File: src/rtl/playback_streamer.sv
// Sample fetch/pacing stage ahead of the codec FIFO: walks the ROM, waits out its
// read latency, attenuates, and emits each sample REPEAT times under FIFO backpressure.
module playback_streamer #(
  parameter int ROM_SIZE     = 156151,
  parameter int ADDR_WIDTH   = 18,
  parameter int SAMPLE_WIDTH = 32,
  parameter int ROM_LATENCY  = 2,
  parameter int REPEAT       = 10
) (
  input  logic                    CLOCK_50,
  input  logic                    reset,
  input  logic                    start,
  input  logic                    stop,
  input  logic                    pause,
  input  logic                    loop_enable,
  input  logic [1:0]              volume_shift,
  output logic [ADDR_WIDTH-1:0]   rom_address,
  input  logic [SAMPLE_WIDTH-1:0] rom_data,
  input  logic                    audio_out_allowed,
  output logic [SAMPLE_WIDTH-1:0] left_channel_audio_out,
  output logic [SAMPLE_WIDTH-1:0] right_channel_audio_out,
  output logic                    write_audio_out,
  output logic                    playing,
  output logic                    done
);
  localparam logic [1:0] S_IDLE  = 2'd0;
  localparam logic [1:0] S_FETCH = 2'd1;
  localparam logic [1:0] S_WAIT  = 2'd2;
  localparam logic [1:0] S_EMIT  = 2'd3;
  localparam int LW = $clog2(ROM_LATENCY + 1);
  localparam int RW = $clog2(REPEAT + 1);

  logic [1:0]              state_q, state_d;
  logic [ADDR_WIDTH-1:0]   addr_q, addr_d;
  logic [LW-1:0]           lat_q, lat_d;
  logic [RW-1:0]           rep_q, rep_d;
  logic [SAMPLE_WIDTH-1:0] smp_q, smp_d;
  logic                    done_q, done_d;
  logic                    wr, last_write, last_addr;
  logic signed [SAMPLE_WIDTH-1:0] shifted;

  // Reset is folded in so no strobe reaches the codec on the reset edge.
  assign wr         = (state_q == S_EMIT) & audio_out_allowed & ~pause & ~stop & ~reset;
  assign last_write = wr & (rep_q == RW'(1));
  assign last_addr  = (addr_q == ADDR_WIDTH'(ROM_SIZE - 1));
  assign shifted    = $signed(rom_data) >>> volume_shift;

  always_comb begin
    state_d = state_q;
    addr_d  = addr_q;
    lat_d   = lat_q;
    rep_d   = rep_q;
    smp_d   = smp_q;
    done_d  = 1'b0;
    case (state_q)
      S_IDLE: if (start) state_d = S_FETCH;
      S_FETCH: begin
        state_d = S_WAIT;
        lat_d   = LW'(ROM_LATENCY);
      end
      S_WAIT: begin
        lat_d = lat_q - LW'(1);
        if (lat_q == LW'(1)) begin
          smp_d   = shifted;
          rep_d   = RW'(REPEAT);
          state_d = S_EMIT;
        end
      end
      default: begin
        if (wr) rep_d = rep_q - RW'(1);
        if (last_write) begin
          if (!last_addr) begin
            addr_d  = addr_q + ADDR_WIDTH'(1);
            state_d = S_FETCH;
          end else begin
            addr_d = '0;
            if (loop_enable) state_d = S_FETCH;
            else begin
              state_d = S_IDLE;
              done_d  = 1'b1;
            end
          end
        end
      end
    endcase
    // Stop overrides everything, including a same-cycle start.
    if (stop) begin
      state_d = S_IDLE;
      addr_d  = '0;
      lat_d   = '0;
      rep_d   = '0;
      done_d  = 1'b0;
    end
  end

  always_ff @(posedge CLOCK_50) begin
    if (reset) begin
      state_q <= S_IDLE;
      addr_q  <= '0;
      lat_q   <= '0;
      rep_q   <= '0;
      smp_q   <= '0;
      done_q  <= 1'b0;
    end else begin
      state_q <= state_d;
      addr_q  <= addr_d;
      lat_q   <= lat_d;
      rep_q   <= rep_d;
      smp_q   <= smp_d;
      done_q  <= done_d;
    end
  end

  assign rom_address             = addr_q;
  assign left_channel_audio_out  = smp_q;
  assign right_channel_audio_out = smp_q;
  assign write_audio_out         = wr;
  assign playing                 = (state_q != S_IDLE);
  assign done                    = done_q;
endmodule

File: config.mk
export PLATFORM = ihp-sg13g2
export DESIGN_NAME = playback_streamer
export DESIGN_NICKNAME = d
export VERILOG_FILES = /design/src/rtl/playback_streamer.sv
export SDC_FILE = /design/constraint.sdc
export NUM_CORES = 1
export LEC_CHECK = 0
export BUFFER_PORTS_ARGS = -buffer_cell sg13g2_buf_2
export CORE_UTILIZATION = 40
export DETAILED_ROUTE_END_ITERATION = 12
export GPL_TIMING_DRIVEN = 0
export HOLD_SLACK_MARGIN = 0.02
export PLACE_DENSITY = 0.71
export SLEW_MARGIN = 25
export SYNTH_ARGS = -nofsm -noshare
export SYNTH_HDL_FRONTEND = slang
export SYNTH_SLANG_ARGS = --single-unit
File: constraint.sdc
create_clock -name CLOCK_50 -period 1.3 [get_ports CLOCK_50]
set_input_delay 0 -clock CLOCK_50 [delete_from_list [all_inputs] [get_ports CLOCK_50]]
set_output_delay 0 -clock CLOCK_50 [all_outputs]
set_load 0.02 [all_outputs]
Word-level counts from Yosys, hierarchy flattened
Cells that the tools add are included.
{ "op_classes": {"add_sub_neg": 3, "eq_ne": 8, "shift": 1, "n_mux": 12, "bitwise_logic": 12, "n_reduce_logical": 13} }
{ "op_table": {"columns": ["operator", "count"], "rows": [
  [">>> shifter 32 x 2 -> 32 bit", 1],
  ["adder 18 x 1 -> 18 bit, second input constant", 1],
  ["equality test 18 bit, second input constant", 1],
  ["two-way mux 18 bit", 1],
  ["two-way mux 4 bit", 2],
  ["one-hot mux 4 bit (2 select lines)", 1],
  ["inverter 1 bit", 7],
  ["OR reduction 7 bit", 1],
  ["two-way mux 2 bit", 3],
  ["one-hot mux 2 bit (3 select lines)", 1],
  ["AND reduction 3 bit", 2],
  ["nonzero test 2 bit", 3],
  ["AND 1 bit", 5],
  ["equality test 2 x 1 -> 1 bit, second input constant", 2],
  ["equality test 2 bit, second input constant", 2],
  ["equality test 4 x 1 -> 1 bit, second input constant", 1],
  ["inequality test 2 bit, second input constant", 2],
  ["one-hot mux 2 bit (2 select lines)", 1],
  ["AND reduction 2 bit", 2],
  ["nonzero test 4 bit", 1],
  ["OR reduction 2 bit", 2],
  ["subtractor 4 x 1 -> 4 bit, second input constant", 1],
  ["two-way mux 1 bit", 3],
  ["OR reduction 3 bit", 1],
  ["2 further kinds", 2]
]} }
{ "word_totals": {"regBits": 59, "inputBits": 41, "output_inout_bits": 85, "word_cells": 55} }

Longest topological paths before layout
Gate-level depths: netlist of the first run.
{ "logic_depth": {"ltp_word": 8, "ltp_mapped": 9, "ltp_nobuf": 6} }

Worst setup path after synthesis of the first run
Ideal clock, no wire load.
{ "synth_path": {"path_kind": "reg-to-reg", "start": "reg addr_q[2] (netlist: rom_address[2])", "end": "reg addr_q[17] (netlist: rom_address[17])", "setup_time_ns": 0.127, "t_arrival_ns": 1.099, "required_time_ns": 1.173, "path_slack_ns": 0.073, "stages_incl_launch_ff": 8, "path_buffers": 2, "period_less_slack_ns": 1.227, "cell_sequence": "dfrbpq_1 -> and4_1 -> buf_8 -> nand4_1 -> buf_4 -> nor4_2 -> a21o_1 -> a21oi_1"} }
{ "synth_via": {"elab_chain_len": 2, "elab_cells_between_ends": 3, "cone_classes": "add/sub (1); eq/ne (1); mux (1)"} }
{ "synth_lines": {"columns": ["element", "line_no", "text"], "rows": [
  ["from (decl)", "34", "logic [ADDR_WIDTH-1:0] addr_q, addr_d;"],
  ["from (signal assigned)", "106", "addr_q <= addr_d;"],
  ["adder 18 x 1 -> 18 bit or equality test 18 bit (tied branches)", "73, 45", null],
  ["two-way mux 18 bit (*)", "72", "if (!last_addr) begin"]
]} }
Mark *: on every way between the ends. The rest lies on a longest branch, timed or not.
A chain may end at the register's enable or synchronous reset.

Final worst setup path of the first run
{ "layout_path": {"start": "reg addr_q[1] (netlist: rom_address[1])", "end": "reg addr_q[14] (netlist: rom_address[14])"} }
Same word-level chain as after synthesis.

==> results of run 1 <==
-- layer usage --
metal / wire length [µm] / track usage
Metal5: 0 / 0
Metal4: 506 / 0.0005086
Metal3: 6372 / 0.1155
Metal2: 8193 / 0.1955
-- power by group through the flow --
stage          Sequential (µW)  Combinational, µW  Clock (µW)
3_5_place_dp              2490                285           0
4_1_cts                   2460                300        1510
5_1_grt                   2460                327        1610
3_3_place_gp              2480                273           0
2_1_floorplan             2480                194           0
6_report                  2460                303        1480
-- state kept, by name, indices dropped and copies added (netlist names) --
register,flops
state_q,2
lat_q,2
rep_q,4
rom_address,18
done,1
left_channel_audio_out,32
-- cells by family after synthesis --
group | count (synthesis)
other | 1
DFF | 59
and+or+nand+nor | 157
buffers and inverters | 77
muxes | 31
AOI/OAI and AO/OA | 59
xor gates and xnor gates | 9
-- area by class of cell --
type | instances | area share
multi-input combinational | 256 | 0.3499
sequential | 59 | 0.3192
timing repair buffer | 167 | 0.1670
buffer | 65 | 0.06331
tie | 59 | 0.04713
clock buffer | 17 | 0.04314
inverter | 12 | 0.007390
clock inverter | 5 | 0.002996
-- per-stage QoR --
stage	worst slack (ps)	power, µW
after floorplan	73.41	2679
after global placement	43.58	2758
after detailed placement	-78.58	2770
after CTS	0.9788	4267
after global routing	-50.08	4392
final	31.74	4244
-- timing repair --
| item | CTS | global route |
|---|---|---|
| hold endpoints to repair | 18 | 0 |
| gates resized for setup | 9 | 9 |
| setup buffers | 2 | 15 |
| hold buffers | 7 | 0 |
| setup endpoints to repair | 28 | 33 |
| pin swaps | 3 | 8 |
-- cells in the mapped netlist, types with 2 or more instances --
library cell | n | area share
sg13g2_nand2b_1 | 5 | 0.0068
sg13g2_a221oi_1 | 5 | 0.011
sg13g2_nor4_1 | 13 | 0.021
sg13g2_nor2_1 | 21 | 0.023
sg13g2_a21oi_1 | 42 | 0.057
sg13g2_xnor2_1 | 9 | 0.020
sg13g2_nand4_1 | 6 | 0.0098
sg13g2_nor2b_1 | 7 | 0.0095
sg13g2_a22oi_1 | 3 | 0.0049
sg13g2_and2_1 | 3 | 0.0041
sg13g2_buf_8 | 3 | 0.011
sg13g2_mux2_1 | 3 | 0.0081
sg13g2_nand2_1 | 71 | 0.077
sg13g2_dfrbpq_1 | 59 | 0.43
sg13g2_buf_1 | 44 | 0.048
sg13g2_inv_1 | 12 | 0.0098
sg13g2_mux4_1 | 28 | 0.16
sg13g2_o21ai_1 | 8 | 0.011
sg13g2_buf_2 | 14 | 0.019
sg13g2_and4_1 | 2 | 0.0043
sg13g2_or2_1 | 6 | 0.0081
sg13g2_nor3_1 | 8 | 0.011
sg13g2_buf_4 | 4 | 0.0087
sg13g2_nand3_1 | 9 | 0.012
-- worst register-to-register path: cells and delay by family, from the launching register on --
kind            cells  stage delay [ps]
compound gates      1              170
buf+inv             3              260
flops               1              210
simple gates        3              490
-- path summary, 6_finish.rpt --
| path | cells after the start | to | start |
|---|---|---|---|
| worst max-delay path | 7 | rom_address[14] | rom_address[1] |
| worst min-delay path | 5 | left_channel_audio_out[27] | rom_data[28] |
| worst max register to register | 7 | rom_address[14] | rom_address[1] |
| worst min register to register | 2 | left_channel_audio_out[0] | left_channel_audio_out[0] |
==> results summary, run 1 <==
Internal power comes to 3567 µW. In the final layout, the share of cells above drive strength 1 is 0.2844. The global placer's final weighted congestion came out at 0.5965. The cell area after placement is 0.008375 mm². The number of tap cells inserted came out at 0. Setup repair after global routing could not meet its margin everywhere. In this design, the largest share of critical-path delay is due to simple AND/OR/NAND/NOR gates. The first global-routing pass estimated 22,960 µm of wire.

The number of max-fanout violations in the final report was 1. The net switching component of the power came out at 676.7 µW. The share of the synthesized area in compound gates (AO/OA/AOI/OAI) is 0.08535. The flow ran to the end, but the final reports show violations. The synthesis-to-layout area growth is 35.69%. The analysis attributes to cell leakage a power of 0.4873 µW. The number of diodes is 0. The pre-antenna-repair detailed-routing pass consisted of 4 iterations.

The placement row count is 33. Synthesis instantiated 32 different standard cells from the library. The shortest clock period the worst path allows after layout is 1268 ps. The buffer cell driving the clock tree root is sg13g2_buf_4. The net count of the finished layout came out at 678. The clock insertion delay at the later pin of the skew report came out at 330 ps.

The total area inside the core boundary comes to 0.01605 mm². The combinational share of power is 0.071. The number of buffer cells added on primary ports came out at 122. The final design utilization came out at 0.5661. Synthesis produced 393 cells. The total number of vias is 3,438. The register clock-pin slew on the reported worst setup and hold paths is 30 ps. The library cells used most frequently in the layout, excluding fill and tap cells, are sg13g2_buf_2, sg13g2_buf_1, sg13g2_nand2_1. The detailed placement HPWL is 11,990 µm.

The number of clock buffers added by TritonCTS is 17. The area of the multi-input gates came out at 0.003179 mm². The worst stage delay on the critical path came out at approximately 230 ps. On the final layout, the worst hold slack is 25.32 ps.

The share of the clock period used by the worst path is 0.9756. By startpoint and endpoint, the worst setup path is classified as flip-flop to flip-flop. The CTS H-tree depth is 4. The highest clock rate came out at 0.7885 GHz. The critical path contains buffers and inverters numbering 3 combined.

The overall die area is 0.02702 mm². In this run the deepest clock path goes through 2 buffers. The max-capacitance violation count is 0. The worst-case vdd ir drop came out at around 11,000 µV. The total power divided by cell area came out at 467.1 mW/mm².

The maximum number of pins on one net before global-route repair is 17. The final max-slew violation count is 0. The number of nets still failing antenna checks after routing is 0.

For the pin with the worst max-slew slack, the measured transition is 382.9 ps. After synthesis, the largest family of logic cells by area is simple AND/OR/NAND/NOR gates. Once layout is done, the placed cells without fillers occupy around 0.009 mm². The register-to-register setup slack came out at roughly 32 ps. The final reports fail on fanout limit.

The total wire length after detailed routing is 15,070 µm. In the global route stage, overall resource usage came out at 0.07572. In this run, placement finished with an instance count of 594. The synthesized-area fraction occupied by and/or/nand/nor cells came out at 0.1992.

The clock tree from TritonCTS is done. The initial utilization of the core area, before any placement, comes to 0.4172. The cell area after synthesis is 0.006695 mm². The final setup violation count is 0.

The number of I/O pins came out at 126. Summed over all layers, the global routing overflow is 0. The maximum fanout count along the critical path came out at 6. The data required time of the critical path came out at 1510 ps. The most used flip-flop cell after synthesis is sg13g2_dfrbpq_1. The floorplan step set the die height to around 160 µm.

The number of antenna violations at the first check in global routing is 0. The type of destination of the critical path is a flip-flop. The proportion of total power due to net switching came out at 0.1595.

The final routed wire length divided by cell count came out at roughly 24 µm. Summing all flip-flop and latch instances after layout gives slightly below 0.003 mm². The critical path data arrival time came out at 1470 ps. Among all stages on the critical path, the largest delay is contributed by sg13g2_nor4_1.

Setup total negative slack on the finished layout was measured at 0 ps. The via count of the first global-routing pass is 3,462. The DRC violation count after routing is 0.

The fraction of power consumed by sequential logic came out at 0.580. The multiplexer area fraction after synthesis came out at 0.1675. Of the synthesized area, sequential elements account for 0.4317. The share of total power dissipated in the clock network is 0.348.

The number of synthesis warnings is 1. The startpoint type of the worst setup path is a flip-flop. The layout has 891 filler cells. The final hold violation count came to 0. The clock arrives with ~3.9 ps of skew.

The critical path goes through buf_1 -> inv_1 -> nor4_1 -> nand4_1 -> buf_2 -> o21ai_1 -> nor2_1. Leaving out fill and tap cells, the most frequent cell in the layout is sg13g2_buf_2. The ratio of routed vias to standard cells is 5.372. The count of non-filler cells in the finished layout is 640. Of the total synthesized cell area, the portion taken by XOR and XNOR cells is 0.01951. The number of sinks on the clock net came out at 59. The average size of a mapped cell is 17.04 µm². The number of synthesized register bits is 59. The remaining max-slew budget at the tightest pin is 0.8473. The die is about 160 µm wide. The tightest min-delay check is of the input pin to flip-flop type. The violation count after the first detailed-routing iteration is 140.
Note: power is estimated with default switching activity, not from simulation.
==> run 2, diff against run 1 <==
Settings changed: CORE_UTILIZATION 40 to 28, PLACE_DENSITY 0.71 to 0.55.
==> results summary, run 2 (same netlist as run 1, synthesis figures left out) <==
Overall power consumption after layout is estimated at 5332 µW. The placement row count is 40. The first global-routing pass estimated 24,150 µm of wire.

The worst-case vdd ir drop is ~9400 µV. The final design utilization is 0.4058. The worst stage delay on the critical path came out at 210 ps. The critical path data arrival time is 1440 ps.

The maximum fanout count along the critical path came out at 7. The fraction of final layout cells sized beyond drive strength 1 is 0.2848. The number of clock buffers added by TritonCTS is 17.

The most common cell after layout, fill and taps aside is sg13g2_buf_2. The fraction of power consumed by sequential logic is 0.462. Across the run, the number of max-cap violations was 0.

The checks that failed: fanout limit. The clock net in this run drives a total of approximately 60 sinks. In this run the horizontal extent of the chip is 189.6 µm. The proportion of total power due to net switching came out at 0.1593. The shortest clock period the worst path allows after layout is 1268 ps. Global routing finished with a remaining overflow of 0. Static timing analysis puts the maximum clock frequency at 0.7884 GHz. The detailed router placed around 3,400 vias in this run. For this run, global-route usage on Metal3 was measured as 0.09318. Dividing the detail-routed wire length by the instance count gives 24.92 µm. After clock tree synthesis, the clock-pin slew on the worst setup and hold paths is around 30 ps. Setup repair after global routing could not meet its margin everywhere.

The core footprint is 0.02330 mm². The number of cells on the worst hold path came out at 4. The type of destination of the critical path is a flip-flop. The sink of the worst hold path is left_channel_audio_out[30]. The register-to-register setup slack is 30 ps.

The H-tree was split into 4 levels. The clock insertion delay at the later pin of the skew report came out at between 200 and 300 ps. The final setup violation count came out at 0. The total wire length after detailed routing came out at 15,930 µm. The vertical die dimension came out at 189.6 µm. The library cells used most frequently in the layout, excluding fill and tap cells, are sg13g2_buf_2, sg13g2_buf_1, sg13g2_nand2_1.

Buffers placed on the I/O ports in this run total 122. The final total negative setup slack is 0 ps. The worst setup path is of the flip-flop to flip-flop kind. The count of buffering cells on the critical path with inverters included came out at 3. From synthesis to final layout, the design area changed by 41.22%. The violation count after the first detailed-routing iteration came out at 184. The signal on the critical path passes through and4_1 -> buf_8 -> nand4_1 -> buf_4 -> buf_1 -> nor4_2 -> xnor2_1 -> nor2_1. The number of diodes is 0.

The length of the first detailed-routing pass in iterations came out at 4. The global placer's final weighted congestion came out at 0.5646. For this design, the slowest cell found on the critical path is sg13g2_dfrbpq_2. The die covers approximately 0.036 mm². The net count of the finished layout came out at 677. For the worst flop-to-flop path, the logic depth is 8.

The buffer levels on the longest clock path is 2. With fillers left out, the area of the finished cells amounts to 0.009455 mm². The maximum number of pins on one net before global-route repair is 17. The number of flip-flops under the largest register name came out at 32. The global routing stage identified its most utilized layer as Metal2. The flow ran to the end, but the final reports show violations. The combinational share of power is 0.057.

The detail route stage leaves a number of antenna-violating nets equal to 0. The final hold violation count came to 0. Summed over all nets, the half-perimeter wirelength after detailed placement is around 13,000 µm. TritonCTS built the clock tree. The buffer cell driving the clock tree root is sg13g2_buf_8.

The remaining max-slew budget at the tightest pin is 0.8539. Dividing the final minimum period by the clock period gives 0.9756. The share of total power dissipated in the clock network is 0.481. Summed over all nets, the switching power comes to between 800 and 900 µW. The global-route usage over all layers is 0.05945. The worst hold-check path type is input pin to flip-flop.

The worst clock skew is 4.666 ps. In this run the power density over the cells is 564.0 mW/mm². The final max-slew violation count is 0.

In the global route stage, Metal4 resource usage came out at 0. The static power due to leakage is 0.9217 µW. The number of tap cells inserted came out at 0. The startpoint identified for the worst register-to-register timing path is rom_address[2]. The Metal2 demand-to-capacity share in global routing came out at 0.1509.

126 I/O pins were placed. The starting density of the core came out at 0.2874. In this design, the largest share of critical-path delay is due to simple AND/OR/NAND/NOR gates. The data required time of the critical path came out at 1470 ps.

In this run the cell area measured after placement is 0.008375 mm². The number of antenna violations at the first check in global routing is 0. The number of max-fanout violations in the final report came to 1. The internal portion of the total power is 4482 µW. The DRC violation count after routing is 0. The via count of the first global-routing pass is 3,519. The startpoint identified for the worst hold timing path is rom_data[30].

Dividing the detail-routed via count by the number of cells gives around 5.3. In this run the critical register-to-register path is captured at rom_address[11]. The worst setup path is launched from a flip-flop.

The slew of the pin with the lowest slew margin came out at 366.3 ps.
## run 2: cell types whose count changed in the layout (fill, tap and decap cells not counted)
cell,before,now
sg13g2_buf_16,0,16
sg13g2_buf_8,19,4
sg13g2_buf_1,74,71
sg13g2_buf_4,6,9
sg13g2_buf_2,143,141
sg13g2_inv_1,16,17
sg13g2_inv_2,1,0
sg13g2_nor2b_1,6,7
sg13g2_nor2b_2,1,0
## run 2: worst max path at each step
stage	start	depth (start not counted)	to	slack (ps)
after floorplan	rom_address[2]	7	rom_address[17]	70
after global routing	rom_address[2]	7	rom_address[17]	-40
after global placement	rom_address[0]	7	rom_address[17]	-20
after CTS	reset	11	rom_address[17]	3
final	rom_address[2]	8	rom_address[11]	30
after detailed placement	state_q[0]	9	left_channel_audio_out[19]	-100
## run 2: what timing repair did
item	in CTS	in global routing
hold buffers	7	0
pin swaps	3	7
endpoints found under the setup margin	28	41
setup buffers	5	11
endpoints found under the hold margin	14	0
resized for setup	10	12
## run 2: stage by stage
step | hold slack (ps) | worst slack [ps] | std cells
CTS | 21.50 | 2.666 | 628
global placement | 136.2 | -17.29 | 573
finish | 42.87 | 31.67 | 639
global route | 49.81 | -42.26 | 639
floorplan | 60.80 | 73.41 | 451
detailed placement | 139.5 | -102.2 | 594
## run 2: cell type report
| cell class | instances | area (µm²) |
|---|---|---|
| buffer | 65 | 580.6 |
| tie | 59 | 428.2 |
| clock buffer | 17 | 749.3 |
| timing repair buffer | 166 | 1530 |
| multi-input combinational | 256 | 3175 |
| inverter | 12 | 65.32 |
| clock inverter | 5 | 27.22 |
| fill | 1468 | 13840 |
| sequential | 59 | 2899 |
## run 2: per-layer routing
layer	share of wire	wire length [µm]	vias to the layer above
Metal1	-	-	1862
Metal4	0.013	211	4
Metal2	0.55	8798	1464
Metal5	0.00038	6	-
Metal3	0.43	6911	41
## run 2: worst reg2reg max path, stage delays in order (launching register included)
cell and delay [ps]:
sg13g2_dfrbpq_2 210, sg13g2_and4_1 180, sg13g2_buf_8 90, sg13g2_nand4_1 140, sg13g2_buf_4 130, sg13g2_buf_1 90
sg13g2_nor4_2 140, sg13g2_xnor2_1 120, sg13g2_nor2_1 40
## run 2: power groups by stage
stage | combinational (µW) | sequential [µW] | clock [µW]
5_1_grt | 331 | 2460 | 2710
3_5_place_dp | 288 | 2490 | 0
4_1_cts | 303 | 2460 | 2620
2_1_floorplan | 194 | 2480 | 0
3_3_place_gp | 277 | 2480 | 0
6_report | 305 | 2460 | 2560
